**src/rtl/gold_seq_gen_if.sv**
```systemverilog
// Handshake bundle between the c_init source, the Gold generator
// and the NRS QPSK mapper.
interface gold_seq_gen_if #(
    parameter int CINIT_W = 31,
    parameter int PAIR_W  = 8
);
    logic               start;
    logic [CINIT_W-1:0] cinit;
    logic [PAIR_W-1:0]  num_pairs;
    logic               out_ready;
    logic               out_valid;
    logic [1:0]         out_bits;
    logic               busy;
    logic               done;

    modport master (
        output start, cinit, num_pairs, out_ready,
        input  out_valid, out_bits, busy, done
    );

    modport slave (
        input  start, cinit, num_pairs, out_ready,
        output out_valid, out_bits, busy, done
    );
endinterface

```
**src/rtl/gold_seq_gen.sv**
```systemverilog
// Gold sequence generator: x1/x2 LFSRs, Nc warm-up, c(2m)/c(2m+1) pairs out.
// Define GOLD_PAR_WARMUP_EN for an 8-step/cycle warm-up (default 2-step).
module gold_seq_gen #(
    parameter int CINIT_W = 31,
    parameter int NC      = 1600,
    parameter int PAIR_W  = 8
) (
    input logic           clk,
    input logic           rst,
    gold_seq_gen_if.slave bus
);
`ifdef GOLD_PAR_WARMUP_EN
    localparam int STEPW = 8;
`else
    localparam int STEPW = 2;
`endif
    localparam int WCYC   = NC / STEPW;
    localparam int WCNT_W = (WCYC > 1) ? $clog2(WCYC) : 1;
    localparam logic [WCNT_W-1:0] WLAST = WCNT_W'(WCYC - 1);

    typedef enum logic [1:0] {
        IDLE,
        WARMUP,
        STREAM
    } state_t;

    state_t             state_q, state_d;
    logic [CINIT_W-1:0] x1_q, x1_d;
    logic [CINIT_W-1:0] x2_q, x2_d;
    logic [WCNT_W-1:0]  wcnt_q, wcnt_d;
    logic [PAIR_W-1:0]  pcnt_q, pcnt_d;
    logic [PAIR_W-1:0]  np_q, np_d;
    logic               done_q, done_d;

    logic [CINIT_W-1:0] x1_s2, x2_s2;
    logic [CINIT_W-1:0] x1_w, x2_w;

    // Bit i of each register holds x(n+i); one step shifts in x(n+31).
    function automatic logic [CINIT_W-1:0] x1_step(
        input logic [CINIT_W-1:0] v
    );
        return {v[3] ^ v[0], v[CINIT_W-1:1]};
    endfunction

    function automatic logic [CINIT_W-1:0] x2_step(
        input logic [CINIT_W-1:0] v
    );
        return {v[3] ^ v[2] ^ v[1] ^ v[0], v[CINIT_W-1:1]};
    endfunction

    assign x1_s2 = x1_step(x1_step(x1_q));
    assign x2_s2 = x2_step(x2_step(x2_q));

`ifdef GOLD_PAR_WARMUP_EN
    function automatic logic [CINIT_W-1:0] x1_step8(
        input logic [CINIT_W-1:0] v
    );
        logic [CINIT_W-1:0] r;
        r = v;
        for (int i = 0; i < 8; i++) r = x1_step(r);
        return r;
    endfunction

    function automatic logic [CINIT_W-1:0] x2_step8(
        input logic [CINIT_W-1:0] v
    );
        logic [CINIT_W-1:0] r;
        r = v;
        for (int i = 0; i < 8; i++) r = x2_step(r);
        return r;
    endfunction

    assign x1_w = x1_step8(x1_q);
    assign x2_w = x2_step8(x2_q);
`else
    assign x1_w = x1_s2;
    assign x2_w = x2_s2;
`endif

    // State, LFSR and counter registers.
    always_ff @(posedge clk or negedge rst) begin
        if (!rst) begin
            state_q <= IDLE;
            x1_q    <= '0;
            x2_q    <= '0;
            wcnt_q  <= '0;
            pcnt_q  <= '0;
            np_q    <= '0;
            done_q  <= 1'b0;
        end else begin
            state_q <= state_d;
            x1_q    <= x1_d;
            x2_q    <= x2_d;
            wcnt_q  <= wcnt_d;
            pcnt_q  <= pcnt_d;
            np_q    <= np_d;
            done_q  <= done_d;
        end
    end

    // Next state: load on start, warm up, then emit pairs on accept.
    always_comb begin
        state_d = state_q;
        x1_d    = x1_q;
        x2_d    = x2_q;
        wcnt_d  = wcnt_q;
        pcnt_d  = pcnt_q;
        np_d    = np_q;
        done_d  = 1'b0;
        unique case (state_q)
            IDLE: begin
                if (bus.start) begin
                    x1_d    = CINIT_W'(1);
                    x2_d    = bus.cinit;
                    np_d    = bus.num_pairs;
                    wcnt_d  = '0;
                    pcnt_d  = '0;
                    state_d = WARMUP;
                end
            end
            WARMUP: begin
                x1_d   = x1_w;
                x2_d   = x2_w;
                wcnt_d = wcnt_q + 1'b1;
                if (wcnt_q == WLAST) begin
                    wcnt_d = '0;
                    if (np_q == '0) begin
                        state_d = IDLE;
                        done_d  = 1'b1;
                    end else begin
                        state_d = STREAM;
                    end
                end
            end
            STREAM: begin
                if (bus.out_ready) begin
                    x1_d = x1_s2;
                    x2_d = x2_s2;
                    if (pcnt_q == np_q - 1'b1) begin
                        pcnt_d  = '0;
                        state_d = IDLE;
                        done_d  = 1'b1;
                    end else begin
                        pcnt_d = pcnt_q + 1'b1;
                    end
                end
            end
            default: state_d = IDLE;
        endcase
    end

    assign bus.out_valid = (state_q == STREAM);
    assign bus.busy      = (state_q != IDLE);
    assign bus.done      = done_q;
    assign bus.out_bits  = (state_q == STREAM)
                         ? {x1_q[1] ^ x2_q[1], x1_q[0] ^ x2_q[0]}
                         : 2'b00;
endmodule
```
**src/flat_wrapper.sv**
```systemverilog
// flat-port wrapper written by rule: the top's interface ports become plain ports
module gold_seq_gen_flat 
#(
    parameter int CINIT_W = 31,
    parameter int NC      = 1600,
    parameter int PAIR_W  = 8
)
  (clk, rst, bus_start, bus_cinit, bus_num_pairs, bus_out_ready, bus_out_valid, bus_out_bits, bus_busy, bus_done);
  gold_seq_gen_if #(.CINIT_W(CINIT_W), .PAIR_W(PAIR_W)) bus_i ();
  input logic clk;
  input logic rst;
  input wire logic [$bits(bus_i.start)-1:0] bus_start;
  input wire logic [$bits(bus_i.cinit)-1:0] bus_cinit;
  input wire logic [$bits(bus_i.num_pairs)-1:0] bus_num_pairs;
  input wire logic [$bits(bus_i.out_ready)-1:0] bus_out_ready;
  output wire logic [$bits(bus_i.out_valid)-1:0] bus_out_valid;
  output wire logic [$bits(bus_i.out_bits)-1:0] bus_out_bits;
  output wire logic [$bits(bus_i.busy)-1:0] bus_busy;
  output wire logic [$bits(bus_i.done)-1:0] bus_done;
  assign bus_i.start = bus_start;
  assign bus_i.cinit = bus_cinit;
  assign bus_i.num_pairs = bus_num_pairs;
  assign bus_i.out_ready = bus_out_ready;
  assign bus_out_valid = bus_i.out_valid;
  assign bus_out_bits = bus_i.out_bits;
  assign bus_busy = bus_i.busy;
  assign bus_done = bus_i.done;
  gold_seq_gen #(.CINIT_W(CINIT_W), .NC(NC), .PAIR_W(PAIR_W)) u_core (.clk(clk), .rst(rst), .bus(bus_i));
endmodule
```
**config.mk**
```make
export PLATFORM = ihp-sg13g2
export DESIGN_NAME = gold_seq_gen_flat
export DESIGN_NICKNAME = d
export VERILOG_FILES = /design/src/rtl/gold_seq_gen_if.sv /design/src/rtl/gold_seq_gen.sv /design/src/flat_wrapper.sv
export SDC_FILE = /design/constraint.sdc
export NUM_CORES = 1
export LEC_CHECK = 0
export BUFFER_PORTS_ARGS = -buffer_cell sg13g2_buf_4
export CAP_MARGIN = 20
export CORE_MARGIN = 17
export CORE_UTILIZATION = 58
export CTS_CLUSTER_SIZE = 4
export DETAILED_ROUTE_END_ITERATION = 12
export PLACE_DENSITY = 0.81
export SLEW_MARGIN = 10
export SYNTH_ARGS = -nofsm -noshare
export SYNTH_HDL_FRONTEND = slang
export SYNTH_SLANG_ARGS = --single-unit
```
**constraint.sdc**
```tcl
create_clock -name clk -period 1.75 [get_ports clk]
set_clock_uncertainty 0.15 [all_clocks]
set_input_delay 0.0875 -clock clk [delete_from_list [all_inputs] [get_ports clk]]
set_output_delay 0.0875 -clock clk [all_outputs]
set_load 0.01 [all_outputs]
```
==> impl_metrics.env, run 1 <==
export IMPL_drt_iter0_markers=319
export IMPL_seq_area_frac_synth_pct=54.65
export IMPL_route_metal4_wl_um=782
export IMPL_synth_yosys_warnings=1
export IMPL_grt_first_pass_wirelength_mm=24.04
export IMPL_min_period_ns=1.635
export IMPL_cp_end_kind="flop"
export IMPL_ys_types=33
export IMPL_fp_dieArea_mm2=0.02329
export IMPL_final_antenna_net_count=0
export IMPL_clk_pin_slew_ns=0.04
export IMPL_fin_area_mm2=0.01001
export IMPL_root_buffer="buf_4"
export IMPL_syn_area_mm2=0.008159
export IMPL_tightest_slew_ns=0.2460
export IMPL_period_share_pct=93.43
export IMPL_hold_viol=0
export IMPL_synth_nets=517
export IMPL_hold_depth=5
export IMPL_drcViolationCount=0
export IMPL_wire_per_inst_um=24.06
export IMPL_drv_fanout=1
export IMPL_power_density_mw_per_mm2=604.9
export IMPL_synth_cells=474
export IMPL_rows=30
export IMPL_io_pins=48
export IMPL_dr_pass1_iters=5
export IMPL_final_common_cell="dfrbpq_1"
export IMPL_track_usage_pct=8.810
export IMPL_insertion_delay_ns=0.33
export IMPL_drive_above_1_share_pct=13.49
export IMPL_antenna_found_initial=0
export IMPL_hold_path_class="in -> reg"
export IMPL_fmax_mhz=611.6
export IMPL_synth_seq_cells=91
export IMPL_dpl_hpwl_mm=10.29
export IMPL_cts_sinks=91
export IMPL_critPathLaunchType="flop"
export IMPL_viasPerCell=6.286
export IMPL_ir_drop_v=0.009258
export IMPL_antennaDiodeCount=0
export IMPL_cp_max_fo=8
export IMPL_total_leakage_power_nw=291.7
export IMPL_crit_type="reg -> reg"
export IMPL_coreArea_mm2=0.01339
export IMPL_route_vias_total=3822
export IMPL_grt_max_degree=17
export IMPL_ctsHtreeMaxLevel=4
export IMPL_cts_inserted_buffers=17
export IMPL_area_growth_pct=22.70
export IMPL_report_power_total_mw=6.056
export IMPL_drt_total_wl_mm=14.63
export IMPL_status="finished with violations"
export IMPL_whs_ns=0.03262
export IMPL_setup_violations=0
export IMPL_start_util_pct=60.93
export IMPL_grt_pass1_vias=3882
export IMPL_multiInputGateArea_mm2=0.003070
export IMPL_violations="max-fanout violations"
export IMPL_avgSynthCellArea_um2=17.21
export IMPL_metal3_length_mm=5.834
export IMPL_place_ws_ns=0.01563
export IMPL_n_tap_cell=0
export IMPL_dieHeight_um=152.6
export IMPL_maxSlewHeadroom_pct=90.19
export IMPL_final_cell_mix="91 x dfrbpq_1, 52 x inv_1, 50 x buf_4"
export IMPL_io_buffers=47
export IMPL_finalSetupTns_ns=0
export IMPL_nets=648
export IMPL_seq_area_mm2=0.004458
export IMPL_post_cts_setup_buffer_count=0
export IMPL_worstPathArrival_ns=1.68
export IMPL_fp_dieW_um=152.6
export IMPL_cts_path_max_buffers=2
export IMPL_dpl_cell_area_mm2=0.008918
export IMPL_worstPathRequired_ns=1.79
export IMPL_cap_violations=0
export IMPL_wl_metal2_mm=7.978
export IMPL_place_gp_congestion=0.4969
export IMPL_rr_worst_depth=7
export IMPL_cts_tree="built"
export IMPL_setup_slack_ns=0.1150
export IMPL_maxSlewViolCount=0
export IMPL_gr_total_overflow=0
export IMPL_n_fill_cell=541
==> final timing paths <==
kind	start	to	slack (ns)
setup / recovery	u_core.np_q[0]	u_core.pcnt_q[4]	0.12
setup reg to reg	u_core.np_q[0]	u_core.pcnt_q[4]	0.12
hold reg to reg	u_core.x2_q[13]	u_core.x2_q[13]	0.14
min in group asynchronous	rst	u_core.x1_q[7]	0.18
max in group asynchronous	rst	u_core.np_q[4]	0.72
hold / removal	bus_start	u_core.pcnt_q[0]	0.03
==> cell usage after synthesis (all sizes together) <==
master | n | share of area, %
or2 | 2 | 0.22
and4 | 3 | 0.53
nand2 | 45 | 4.0
a221oi | 2 | 0.36
nand3 | 9 | 1.0
buf | 35 | 4.6
nand2b | 6 | 0.67
nor4 | 5 | 0.93
mux2 | 13 | 2.9
xor2 | 8 | 1.4
and2 | 33 | 3.7
and3 | 1 | 0.16
nand3b | 1 | 0.16
dfrbpq | 91 | 55
a21oi | 39 | 4.3
or4 | 3 | 0.53
inv | 47 | 3.1
o21ai | 38 | 4.2
a22oi | 36 | 4.8
a21o | 13 | 2.0
xnor2 | 10 | 1.8
nand4 | 3 | 0.40
nor2 | 11 | 1.1
nor3 | 16 | 1.9
nor2b | 4 | 0.49
==> per-stage QoR <==
step | instances | utilization [%]
2_1_floorplan | 474 | -
3_3_place_gp | 544 | 66.54
3_5_place_dp | 545 | 66.60
4_1_cts | 608 | 74.73
5_1_grt | 608 | 74.77
6_report | 608 | 74.77
==> state kept, by name, summed over array words and instances, names as in the netlist <==
name	count
u_core.wcnt_q	10
u_core.state_q	2
u_core.np_q	8
u_core.bus.done	1
u_core.x1_q	31
u_core.pcnt_q	8
u_core.x2_q	31
==> critical path, cell delays in order, from the launching register on <==
cell	delay (ns)
dfrbpq_1	0.22
or4_1	0.28
nor2_2	0.14
mux2_1	0.20
nor3_2	0.15
o21ai_1	0.09
buf_2	0.13
a221oi_1	0.13
==> cell type report <==
cell class                 instances  share of cell area, %
multi-input combinational        301                  30.66
clock buffer                      17                  3.914
inverter                          47                  2.555
clock inverter                     5                 0.2718
sequential                        91                  44.53
timing repair buffer             147                  18.07
==> kinds of logic (layout without fill, tap and decap cells) <==
logic type | Yosys count | after routing | synth area share, %
flip-flops | 91 | 91 | 54.65
AO/OA/AOI/OAI | 128 | 128 | 15.73
AND/OR/NAND/NOR | 142 | 142 | 15.75
XOR/XNOR | 18 | 18 | 3.203
buffers and inverters | 82 | 216 | 7.784
multiplexers | 13 | 13 | 2.891
==> report_power, final <==
part / total [mW] / internal [mW] / switching (mW)
registers: 3.90 / 3.62 / 0.277
clock network: 1.21 / 0.698 / 0.511
logic: 0.950 / 0.503 / 0.446
total: 6.06 / 4.82 / 1.23
==> layer usage <==
metal / part of all wire [%] / vias to the layer above / GRT usage [%]
Metal5: 0.24 / - / 0
Metal4: 5.3 / 6 / 0.4109
Metal3: 40 / 142 / 12.37
Metal2: 55 / 1727 / 23.95
Metal1: - / 1947 / -
==> timing repair <==
item / 4_1_cts / 5_1_grt
hold endpoints to repair: 51 / 0
endpoints found under the setup margin: 0 / 11
resized for setup: 0 / 2
hold buffers: 41 / 0
Note: power is estimated with default switching activity, not from simulation.
==> run 2, diff against run 1 <==
CORE_UTILIZATION = 51   (was 58)
PLACE_DENSITY = 0.73   (was 0.81)
clock period = 1.9 ns   (was 1.75 ns; I/O delays follow)
==> impl_metrics.env, run 2 (same netlist as run 1, synthesis figures left out) <==
export IMPL_gr_total_overflow=0
export IMPL_io_pins=48
export IMPL_n_tap_cell=0
export IMPL_nets=645
export IMPL_cts_repair_resized=0
export IMPL_grt_max_degree=17
export IMPL_place_gp_congestion=0.5024
export IMPL_fp_dieArea_mm2=0.02576
export IMPL_insertion_delay_ns=0.33
export IMPL_grt_pass1_vias=3840
export IMPL_dpl_hpwl_mm=9.987
export IMPL_cts_inserted_buffers=17
export IMPL_worstPathCellList="or4_1 > nor4_2 > xnor2_1 > or4_1 > o21ai_1 > a221oi_1"
export IMPL_cts_sinks=91
export IMPL_swShare_pct=19.80
export IMPL_power_frac_seq_pct=64.9
export IMPL_status="finished with violations"
export IMPL_worst_path_largest_cell_delay_ns=0.34
export IMPL_antenna_found_initial=0
export IMPL_fin_cells=605
export IMPL_final_cell_mix="91 x dfrbpq_1, 53 x buf_1, 52 x inv_1"
export IMPL_cts_tree="built"
export IMPL_critPathLaunchType="flop"
export IMPL_grt_first_pass_wirelength_mm=23.01
export IMPL_largestRegisters="u_core.x1_q (31), u_core.x2_q (31), u_core.wcnt_q (10)"
export IMPL_min_period_ns=1.734
export IMPL_ctsHoldBuffers=42
export IMPL_io_buffers=47
export IMPL_place_inst=541
export IMPL_drv_fanout=1
export IMPL_track_usage_pct=7.538
export IMPL_drcViolationCount=0
export IMPL_ctsHtreeMaxLevel=4
export IMPL_combPwrFrac_pct=15.1
export IMPL_post_cts_setup_buffer_count=0
export IMPL_drt_total_wl_mm=13.70
export IMPL_violations="max-fanout violations"
export IMPL_start_util_pct=53.64
export IMPL_r2r_slack_ns=0.17
export IMPL_wire_per_inst_um=22.65
export IMPL_p_clk_share_pct=20.0
export IMPL_tightest_slew_ns=0.3864
export IMPL_cp_slowest_cell="o21ai_1"
export IMPL_drive_above_1_share_pct=12.07
export IMPL_fmax_mhz=576.8
export IMPL_internal_power_mw=4.437
export IMPL_root_buffer="buf_4"
export IMPL_cts_path_max_buffers=2
export IMPL_worstPathArrival_ns=1.76
export IMPL_power_density_mw_per_mm2=554.9
export IMPL_ir_drop_v=0.01217
export IMPL_period_share_pct=91.25
export IMPL_cp_end_kind="flop"
export IMPL_route_vias_total=3647
export IMPL_final_common_cell="dfrbpq_1"
export IMPL_dr_pass1_iters=4
export IMPL_antennaDiodeCount=0
export IMPL_hold_viol=0
export IMPL_rows=32
export IMPL_hold_path_class="reg -> reg"
export IMPL_setup_slack_ns=0.1662
export IMPL_viasPerCell=6.028
export IMPL_maxSlewHeadroom_pct=84.59
export IMPL_power_switching_mw=1.095
export IMPL_total_leakage_power_nw=401.3
export IMPL_dieHeight_um=160.5
export IMPL_worstPathRequired_ns=1.93
export IMPL_clk_pin_slew_ns=0.03
export IMPL_rsz0062_at_grt="no"
export IMPL_area_growth_pct=22.19
export IMPL_maxSlewViolCount=0
export IMPL_fp_dieW_um=160.5
export IMPL_crit_type="reg -> reg"
export IMPL_finalSetupTns_ns=0
export IMPL_place_ws_ns=0.1915
export IMPL_report_power_total_mw=5.532
export IMPL_setup_violations=0
export IMPL_drt_iter0_markers=252
export IMPL_cp_max_fo=8
export IMPL_final_antenna_net_count=0
export IMPL_cap_violations=0
export IMPL_path_common_cell="or4_1"
export IMPL_coreArea_mm2=0.01521
run 2: through the flow:
stage / cell area (um^2) / hold WS, ns / utilization [%]
final: 9970 / 0.1353 / 65.54
after global routing: 9970 / 0.1473 / 65.54
after CTS: 9970 / 0.1396 / 65.54
after detailed placement: 8865 / 0.1298 / 58.28
after global placement: 8865 / 0.1230 / 58.28
after floorplan: 8159 / 0.04201 / -
run 2: final cells by class:
type / count / area, um^2
Clock buffer: 17 / 391.9
Timing Repair Buffer: 144 / 1771
Multi-Input combinational cell: 301 / 3066
Clock inverter: 5 / 27.22
Sequential cell: 91 / 4458
Inverter: 47 / 255.8
Fill cell: 710 / 5242
run 2: power groups by stage:
stage,logic (mW),registers [mW],clock network (mW)
2_1_floorplan,0.639,3.52,0
3_3_place_gp,0.746,3.60,0
3_5_place_dp,0.776,3.62,0
4_1_cts,0.836,3.59,1.12
5_1_grt,0.940,3.64,1.20
6_report,0.836,3.59,1.11
run 2: layer usage:
metal   up-vias  global-route usage [%]  routed length (um)
Metal5        -                       0                   0
Metal4        0                 0.03504                 461
Metal3       71                   11.51                5820
Metal2     1635                   19.54                7421
Metal1     1941                       -                   -
run 2: final timing paths:
check / start / cells past startpoint / to
worst max-delay path: u_core.np_q[0] / 6 / u_core.pcnt_q[4]
worst min-delay path: u_core.x2_q[26] / 2 / u_core.x2_q[26]
worst max register to register: u_core.np_q[0] / 6 / u_core.pcnt_q[4]
worst min register to register: u_core.x2_q[26] / 2 / u_core.x2_q[26]
max in group asynchronous: rst / 4 / u_core.pcnt_q[3]
min in group asynchronous: rst / 2 / u_core.x1_q[2]
run 2: critical path: cells and delay by family, from the launching register on:
| kind | cells | cell delay, ns |
|---|---|---|
| AOI/OAI and AO/OA | 2 | 0.49 |
| and+or+nand+nor | 3 | 0.64 |
| xor gates and xnor gates | 1 | 0.09 |
| DFF | 1 | 0.21 |
==> run 3, diff against run 2 <==
SETUP_SLACK_MARGIN = 0.3   (was not set)
==> impl_metrics.env, run 3 (same netlist as run 1, synthesis figures left out) <==
export IMPL_antenna_found_initial=0
export IMPL_io_pins=48
export IMPL_tightest_slew_ns=0.2377
export IMPL_fin_area_mm2=0.01007
export IMPL_n_fill_cell=699
export IMPL_finalSetupTns_ns=0
export IMPL_dpl_hpwl_mm=9.987
export IMPL_violations="max-fanout violations"
export IMPL_cp_slowest_cell="or4_1"
export IMPL_largestRegisters="u_core.x1_q (31), u_core.x2_q (31), u_core.wcnt_q (10)"
export IMPL_swShare_pct=19.92
export IMPL_power_frac_seq_pct=64.6
export IMPL_hold_path_class="reg -> reg"
export IMPL_nets=654
export IMPL_coreArea_mm2=0.01521
export IMPL_maxSlewViolCount=0
export IMPL_route_vias_total=3741
export IMPL_drcViolationCount=0
export IMPL_critPathLaunchType="flop"
export IMPL_fp_dieArea_mm2=0.02576
export IMPL_start_util_pct=53.64
export IMPL_final_antenna_net_count=0
export IMPL_combPwrFrac_pct=15.6
export IMPL_worstPathArrival_ns=1.59
export IMPL_fp_dieW_um=160.5
export IMPL_ir_drop_v=0.01200
export IMPL_period_share_pct=82.12
export IMPL_setup_slack_ns=0.3398
export IMPL_antennaDiodeCount=0
export IMPL_insertion_delay_ns=0.33
export IMPL_io_buffers=47
export IMPL_grt_pass1_vias=3840
export IMPL_setup_violations=0
export IMPL_rows=32
export IMPL_drv_fanout=1
export IMPL_total_leakage_power_nw=396.7
export IMPL_cp_max_fo=8
export IMPL_min_period_ns=1.560
export IMPL_dr_pass1_iters=4
export IMPL_fmax_mhz=640.9
export IMPL_power_density_mw_per_mm2=552.6
export IMPL_cap_violations=0
export IMPL_hold_viol=0
export IMPL_drive_above_1_share_pct=14.17
export IMPL_status="finished with violations"
export IMPL_worstPathCellList="or4_1 > nor2_2 > mux2_1 > nor3_2 > o21ai_1 > buf_4 > a221oi_1"
export IMPL_rsz0062_at_grt="yes"
export IMPL_dpl_cell_area_mm2=0.008865
export IMPL_report_power_total_mw=5.566
export IMPL_cp_end_kind="flop"
export IMPL_final_cell_mix="88 x dfrbpq_1, 56 x buf_1, 51 x inv_1"
export IMPL_r2r_slack_ns=0.34
export IMPL_grt_max_degree=17
export IMPL_dieHeight_um=160.5
export IMPL_area_growth_pct=23.46
export IMPL_viasPerCell=6.093
export IMPL_cts_tree="built"
export IMPL_internal_power_mw=4.457
export IMPL_root_buffer="buf_4"
export IMPL_track_usage_pct=7.550
export IMPL_ctsHtreeMaxLevel=4
export IMPL_power_switching_mw=1.109
export IMPL_wire_per_inst_um=22.72
export IMPL_cts_path_max_buffers=2
export IMPL_n_tap_cell=0
export IMPL_worstPathRequired_ns=1.93
export IMPL_drt_total_wl_mm=13.95
export IMPL_final_common_cell="dfrbpq_1"
export IMPL_cts_inserted_buffers=17
export IMPL_cts_sinks=91
export IMPL_drt_iter0_markers=224
export IMPL_place_ws_ns=0.1915
export IMPL_crit_type="reg -> reg"
export IMPL_maxSlewHeadroom_pct=90.52
export IMPL_clk_pin_slew_ns=0.04
export IMPL_gr_total_overflow=0
export IMPL_place_gp_congestion=0.5024
export IMPL_worst_path_largest_cell_delay_ns=0.27
export IMPL_grt_first_pass_wirelength_mm=23.05
export IMPL_p_clk_share_pct=19.9
-- run 3: changes by cell type in the layout (fill, tap and decap cells not counted), sizes merged --
cell and delta:
buf +9
-- run 3: path summary, 6_finish.rpt --
kind                                       from  cells after the start                to
min in group asynchronous                   rst                      2    u_core.x1_q[2]
max in group asynchronous                   rst                      4  u_core.pcnt_q[3]
worst max register to register   u_core.np_q[1]                      7  u_core.pcnt_q[4]
worst min register to register  u_core.x2_q[26]                      2   u_core.x2_q[26]
worst min-delay path            u_core.x2_q[26]                      2   u_core.x2_q[26]
worst max-delay path             u_core.np_q[1]                      7  u_core.pcnt_q[4]
-- run 3: what timing repair did --
action / CTS / global route
cloned: 0 / 0
endpoints found under the setup margin: 27 / 42
hold endpoints to repair: 52 / 0
hold buffers: 42 / 0
pin swaps: 1 / 4
setup buffers: 1 / 8
resized for setup: 3 / 11
-- run 3: power by group through the flow --
stage	registers [mW]	clock network, mW	logic [mW]
after floorplan	3.52	0	0.639
after global placement	3.60	0	0.746
after detailed placement	3.62	0	0.776
after CTS	3.59	1.12	0.837
after global routing	3.64	1.20	0.971
final	3.59	1.11	0.866
-- run 3: per-stage QoR --
| stage | hold slack [ns] | utilization (%) | cells |
|---|---|---|---|
| 6_report | 0.1352 | 66.22 | 614 |
| 5_1_grt | 0.1473 | 66.22 | 614 |
| 4_1_cts | 0.1396 | 65.65 | 606 |
| 3_5_place_dp | 0.1298 | 58.28 | 541 |
| 3_3_place_gp | 0.1230 | 58.28 | 541 |
| 2_1_floorplan | 0.04201 | - | 474 |
-- run 3: layer usage --
metal / GRT usage [%] / wire (um) / up-vias
Metal3: 11.51 / 5902 / 95
Metal1: - / - / 1956
Metal4: 0.03504 / 466 / 2
Metal5: 0 / 1 / -
Metal2: 19.59 / 7580 / 1688
-- run 3: cell type report --
type | count | area (um^2) | share of cell area [%]
clock buffers | 17 | 391.9 | 3.891
clock inverters | 5 | 27.22 | 0.2702
inverters | 47 | 257.6 | 2.558
multi-input cells | 301 | 3081 | 30.58
flip-flops and latches | 91 | 4463 | 44.31
repair buffers | 153 | 1853 | 18.39
-- run 3: worst max-delay path, delay by kind of cell, from the launching register on --
kind,cells,cell delay [ns]
AND/OR/NAND/NOR,3,0.53
buffers and inverters,1,0.11
AO/OA/AOI/OAI,2,0.23
flip-flops,1,0.20
multiplexers,1,0.20
